==> src/rtl/event_encoder_8to3.sv <==
// 8-line event encoder. Pending events are presented as a 3-bit index ({c,b,a}) over valid/ready.
// Define ROUND_ROBIN_EN for round-robin selection; the default is lowest-index-first.
//   state | meaning
//   IDLE  | nothing presented, out_valid low
//   SEND  | index on a/b/c held until out_ready
module event_encoder_8to3 #(
    parameter int CNT_W = 8
) (
    input  logic             clk,
    input  logic             rst,
    input  logic             en,
    input  logic [0:7]       req,
    output logic             out_valid,
    input  logic             out_ready,
    output logic             a,
    output logic             b,
    output logic             c,
    output logic [0:7]       pending,
    output logic [CNT_W-1:0] drop_cnt,
    output logic             ovf
);

    typedef enum logic {IDLE, SEND} state_t;

    state_t           state_q;
    logic [0:7]       pending_q;
    logic [2:0]       idx_q;
    logic             valid_q;
    logic [CNT_W-1:0] drop_q;
    logic             ovf_q;

    logic [2:0]       sel_idx;
    logic             load;
    logic [0:7]       capture;
    logic [0:7]       clr_mask;
    logic [0:7]       ovf_bits;
    logic [0:7]       pending_d;
    logic [CNT_W-1:0] drop_d;

`ifdef ROUND_ROBIN_EN
    logic [2:0] last_q;
    logic [2:0] cand;

    // Walk from farthest to nearest so the first index after last_q wins.
    always_comb begin
        sel_idx = '0;
        cand    = '0;
        for (int k = 8; k >= 1; k--) begin
            cand = last_q + 3'(k);
            if (pending_q[cand]) sel_idx = cand;
        end
    end
`else
    always_comb begin
        sel_idx = '0;
        for (int i = 7; i >= 0; i--) begin
            if (pending_q[i]) sel_idx = 3'(i);
        end
    end
`endif

    always_comb begin
        load     = (|pending_q) && ((state_q == IDLE) || out_ready);
        capture  = en ? '0 : req;
        clr_mask = '0;
        clr_mask[sel_idx] = load;
        // A new request on the bit being cleared this edge re-arms it and is not a drop.
        ovf_bits  = capture & pending_q & ~clr_mask;
        pending_d = (pending_q & ~clr_mask) | capture;
        drop_d    = drop_q;
        if ((|ovf_bits) && (drop_q != '1)) drop_d = drop_q + CNT_W'(1);
    end

    always_ff @(posedge clk) begin
        if (rst) begin
            state_q   <= IDLE;
            pending_q <= '0;
            idx_q     <= '0;
            valid_q   <= 1'b0;
            drop_q    <= '0;
            ovf_q     <= 1'b0;
`ifdef ROUND_ROBIN_EN
            last_q    <= 3'd7;
`endif
        end else begin
            pending_q <= pending_d;
            ovf_q     <= |ovf_bits;
            drop_q    <= drop_d;
`ifdef ROUND_ROBIN_EN
            if (load) last_q <= sel_idx;
`endif
            case (state_q)
                IDLE: begin
                    if (load) begin
                        idx_q   <= sel_idx;
                        valid_q <= 1'b1;
                        state_q <= SEND;
                    end
                end
                SEND: begin
                    if (load) begin
                        idx_q <= sel_idx;
                    end else if (out_ready) begin
                        valid_q <= 1'b0;
                        state_q <= IDLE;
                    end
                end
                default: state_q <= IDLE;
            endcase
        end
    end

    assign out_valid = valid_q;
    assign a         = idx_q[0];
    assign b         = idx_q[1];
    assign c         = idx_q[2];
    assign pending   = pending_q;
    assign drop_cnt  = drop_q;
    assign ovf       = ovf_q;

endmodule

==> config.mk <==
export PLATFORM = ihp-sg13g2
export DESIGN_NAME = event_encoder_8to3
export DESIGN_NICKNAME = d
export VERILOG_FILES = /design/src/rtl/event_encoder_8to3.sv
export SDC_FILE = /design/constraint.sdc
export NUM_CORES = 1
export LEC_CHECK = 0
export BUFFER_PORTS_ARGS = -buffer_cell sg13g2_buf_2
export CORE_MARGIN = 22
export CORE_UTILIZATION = 54
export DETAILED_ROUTE_END_ITERATION = 10
export PLACE_DENSITY = 0.81
export SLEW_MARGIN = 10
export SYNTH_ARGS = -nofsm -noshare
export SYNTH_HDL_FRONTEND = slang
export SYNTH_SLANG_ARGS = --single-unit
==> constraint.sdc <==
create_clock -name clk -period 2 [get_ports clk]
set_clock_uncertainty 0.15 [all_clocks]
set_input_delay 0.2 -clock clk [delete_from_list [all_inputs] [get_ports clk]]
set_output_delay 0.2 -clock clk [all_outputs]
set_load 0.01 [all_outputs]
Word-level counts from Yosys, hierarchy flattened
Cells that the tools add are included.

$add $sub $neg: 1. Muxes and demuxes: 20. Bitwise gates (word level): 8. $lt $le $gt $ge: 2. Eq/ne operators: 4. Reduce and logical (&&, ||, !) cells: 7.

Operators by type and width (count): 8-bit AND (4); 3-bit 2-to-1 mux (9); 8-bit OR reduction (2); 8-bit by 1-bit adder with 8-bit output (second input constant) (1); 8-bit 2-to-1 mux (1); 8-bit inequality test (second input constant) (1); 8-bit inverter (1); 8-bit bitwise OR (1); 1-bit 2-to-1 mux (7); 2-bit inequality test (second input constant) (3); 4-bit greater-or-equal comparator (second input constant) (1); 4-bit by 1-bit < comparator with 1-bit output (second input constant) (1); 3-bit inverter with 4-bit output (1); 1-bit case mux with 2 select lines (2); 1-bit demux with 3-bit select (1); 1-bit logical AND (3); 3-bit AND reduction (1); 1-bit logical OR (1); 1-bit inverter (1).

Logic and storage cells: 48. Bits of input ports: 12. Register bits after elaboration: 22. Output and inout bits: 21.

Logic depth before layout (Yosys ltp)
Depth after elaboration: 18. Mapped depth: 8. Mapped depth without buffers: 6.

Least setup slack after synthesis
Ideal clock, no wire load.

Kind: reg-to-reg. From: register pending_q (netlist bit pending[2]). To: register drop_q[0] (netlist: drop_cnt[0]). Slack: 0.559 ns. Period minus slack after synthesis: 1.441 ns. Stages on the path, launching flop included: 8. Required time: 1.732 ns. Library setup time: 0.118 ns. Path buffers: 1. Data arrival time: 1.173 ns. Cell sequence: dfrbpq_1 > nor4_2 > nand3b_1 > and2_1 > a221oi_1 > buf_4 > a22oi_1 > mux2_1.

Longest elaborated chain between the ends: 13. Elaborated cells on any way between the ends: 17. Those cells by class: order compare (2); mux (5); bitwise (5); reduce/logical (5).

Ends and longest elaborated chain: start, declared (RTL line 26) `logic [0:7] pending_q;`; start signal, assigned (RTL line 86) `pending_q <= pending_d;`; 3-bit 2-to-1 mux (3 in series) (RTL line 57) `if (pending_q[i]) sel_idx = 3'(i);`; 3-bit inverter with 4-bit output (not written as such) (RTL line 66) `clr_mask[sel_idx] = load;`; 4-bit greater-or-equal comparator (not written as such) or 4-bit by 1-bit < comparator with 1-bit output (tied branches) (RTL line 66); 1-bit logical AND (not written as such) (RTL line 66); 1-bit 2-to-1 mux (not written as such) (RTL line 66); 1-bit demux with 3-bit select (RTL line 66); 8-bit AND (no line); 8-bit inverter (RTL line 68) `ovf_bits = capture & pending_q & ~clr_mask;`; 8-bit AND (*) (RTL line 68); 8-bit OR reduction (*) (RTL line 71) `if ((|ovf_bits) && (drop_q != '1)) drop_d = drop_q + CNT_W'(1);`; 1-bit logical AND (*) (RTL line 71); end signal, assigned (RTL line 88) `drop_q <= drop_d;`; end, declared (RTL line 29) `logic [CNT_W-1:0] drop_q;`.

Every way passes the cells marked *; elsewhere a longest branch is shown, timed or not. A chain may end at the register's enable or synchronous reset.

Worst setup path after layout
Same ends and word-level chain as after synthesis.

==> impl_metrics.csv <==
group,metric,value,unit
placed_design,place_area,2760,um2
status,status,"finished clean",
setup_path,reg2reg_depth,7,
yosys,ys_types,31,
die,taps,0,
global_routing,grtUsageTotal,5.77,%
setup_path,critPathCaptureType,"flop",
clock_network,cts_resized,0,
power,power.density,325,nW/um2
yosys,syn_area,2320,um2
yosys,synth.top_cell.area_share,46.5,%
yosys,synth-seq-cells,22,
clock_network,postCtsHoldBufs,0,
timing,drv_fanout,0,
setup_path,crit_required,1940,ps
power,total_power,0.916,mW
yosys,synth_top_cell_by_area,"dfrbpq_1",
yosys,syn_inst,152,
clock_network,clockRootBuffer,"buf_2",
cells_and_area,final_cells,215,
timing,fmax,0.546,GHz
placed_design,dpl.cell_count,208,
detailed_routing,ant_nets,0,
power,total_leakage_power,95.3,nW
clock_network,cts_tree,"built",
cells_and_area,multi_input_area,1110,um2
worst_hold_path,hp-class,"in -> reg",
clock_network,clock_path_buffers,2,
detailed_routing,wl_metal3,2010,um
yosys,synth_common_cells,"dfrbpq_1 (22), a21oi_1 (14), nand2_1 (14)",
timing,setup_slack,168,ps
setup_path,r2r_setup_slack,170,ps
die,initial_utilization,55.3,%
setup_path,cp.arrival,1770,ps
cells_and_area,drive_gt1_share,20.0,%
cells_and_area,nets,227,
global_routing,overflow,0,
timing,period_minus_slack,1830,ps
die,die_height,110,um
timing,rsz0062_at_grt,"no",
placed_design,port-buffer-count,32,
die,num_io_pins,33,
clock_network,clk_latency,210,ps
placed_design,hpwl,3800,um
cells_and_area,fillers,233,
job,cap_violations,0,
cells_and_area,register_area,1080,um2
worst_hold_path,hold_depth,3,
yosys,netlist_top_cells_area,"dfrbpq_1 (46%), a21oi_1 (5.5%), o21ai_1 (5.1%)",
yosys,ys_seq_area_share,46.5,%
worst_hold_path,holdPathEnd,"pending[2]$_SDFF_PP0_",
setup_path,critical_path.max_fanout,8,
setup_path,crit_type,"reg -> reg",
cells_and_area,antenna_cells,0,
placed_design,globalplace.congestion,0.549,
die,die_area,12000,um2
detailed_routing,vias_per_cell,5.65,
detailed_routing,drt_iter0_markers,76,
yosys,synth_most_common_cell,"dfrbpq_1",
timing,hold_violations,0,
detailed_routing,vias,1215,
die,dieWidth,110,um
cells_and_area,syn2layout_area_growth,21.4,%
die,core-area,4190,um2
detailed_routing,metal2Wirelength,2580,um
clock_network,cts_buffers,5,
timing,worst_pin_slew,358,ps
global_routing,grt_max_degree,9,
timing,setup_viol,0,
clock_network,clkSlewWorstSetupHoldPaths,70,ps
clock_network,cts_setup_buffers,0,
placed_design,pre_cts_slack,232,ps
die,num_rows,17,
worst_hold_path,worstHoldStart,"req[2]",
clock_network,h-tree-depth,2,
power,peakVddDrop,0.00171,V
detailed_routing,drc_errors,0,
global_routing,grt_pass1_vias,1219,
detailed_routing,metal4WireLength,71,um
global_routing,grt_first_pass_wirelength,7600,um
detailed_routing,topRoutingLayerUsed,"Metal4",
timing,finalCritPeriodShare,91.6,%
detailed_routing,wl_per_cell,21.7,um
setup_path,cp-start-kind,"flop",
clock_network,clock_sinks,22,
cells_and_area,fin_area,2810,um2
timing,fin_tns_setup,0,ps
yosys,yosysWarnings,1,
yosys,avgSynthCellArea,15.3,um2
setup_path,reg2reg_to,"drop_cnt[0]$_SDFFE_PP0P_",
timing,max_slew_margin,85.7,%
detailed_routing,drt_first_pass_iters,4,
yosys,synthFlopType,"dfrbpq_1",
global_routing,grt_antenna_before_repair,0,
timing,maxSlewViolCount,0,
detailed_routing,routed_wl,4660,um
setup_path,rr_startpoint,"pending[2]$_SDFF_PP0_",
setup_path,crit_start,"pending[2]$_SDFF_PP0_",
-- routing by layer --
| layer | GRT usage (%) | vias to the layer above |
|---|---|---|
| Metal1 | - | 647 |
| Metal5 | 0 | - |
| Metal4 | 0 | 0 |
| Metal2 | 15.1 | 548 |
| Metal3 | 8.80 | 20 |
-- where the power goes --
group / total [mW] / internal, mW / switching (mW)
Clock: 0.149 / 0.0530 / 0.0962
Sequential: 0.639 / 0.623 / 0.0168
Combinational: 0.127 / 0.0565 / 0.0704
-- registers in the layout, indices dropped and copies added, names as in the netlist --
| name | count |
|---|---|
| drop_cnt | 8 |
| idx_q | 3 |
| out_valid | 1 |
| ovf | 1 |
| pending | 8 |
| state_q | 1 |
-- logic make-up after synthesis --
group | Yosys count | synth area share [%]
and+or+nand+nor | 69 | 26.9
AOI/OAI and AO/OA | 39 | 16.9
DFF | 22 | 46.5
buffers and inverters | 16 | 5.48
muxes | 5 | 3.91
other | 1 | 0.313
-- critical path, cell delays in order (launching register included) --
cell,delay [ps]
dfrbpq_1,250
nor4_2,250
nand3b_1,180
and2_1,110
a221oi_1,320
buf_2,200
a22oi_1,100
mux2_1,160
-- worst max path at each step --
stage / endpoint / slack (ps) / cells past startpoint
after floorplan: drop_cnt[0]$_SDFFE_PP0P_ / 560 / 7
after global placement: drop_cnt[0]$_SDFFE_PP0P_ / 340 / 7
after detailed placement: drop_cnt[0]$_SDFFE_PP0P_ / 230 / 7
after CTS: drop_cnt[0]$_SDFFE_PP0P_ / 190 / 7
after global routing: drop_cnt[0]$_SDFFE_PP0P_ / 20 / 7
final: drop_cnt[0]$_SDFFE_PP0P_ / 170 / 7
-- final cells by class --
type                            count  area share [%]
Clock inverter                      2           0.387
Clock buffer                        5            1.61
Timing Repair Buffer               41            12.7
Sequential cell                    22            38.3
Tie cell                           22            5.67
Multi-Input combinational cell    113            39.3
Inverter                           10            2.00
-- layout by cell type, fill, tap and decap left out --
master    netlist  final
or2_2           1      1
dfrbpq_1       22     22
nor2_1         13     13
or2_1           2      2
inv_2           1      1
and4_1          1      1
nand3b_1        1      1
buf_1           2      8
nor3_1          6      6
mux2_1          5      5
a221oi_1        2      2
o21ai_1        13     13
a21o_1          3      3
a21oi_1        14     14
a21oi_2         1      1
or3_2           1      1
nor4_2          1      1
nand3_1         5      5
inv_1           9     11
nand2_1        14     14
tiehi           1     22
nor2b_1        11     11
buf_2           2     38
and3_1          2      2
nand4_1         3      3
nand2b_1        1      1
a22oi_1         6      6
or4_1           1      1
and2_1          6      6
-- per-stage QoR --
stage | utilization [%] | hold WS [ps]
after floorplan | - | 156
after global placement | 65.7 | 147
after detailed placement | 65.7 | 154
after CTS | 67.1 | 14.8
after global routing | 67.1 | 4.05
final | 67.1 | 21.2
Note: power is estimated with default switching activity, not from simulation.
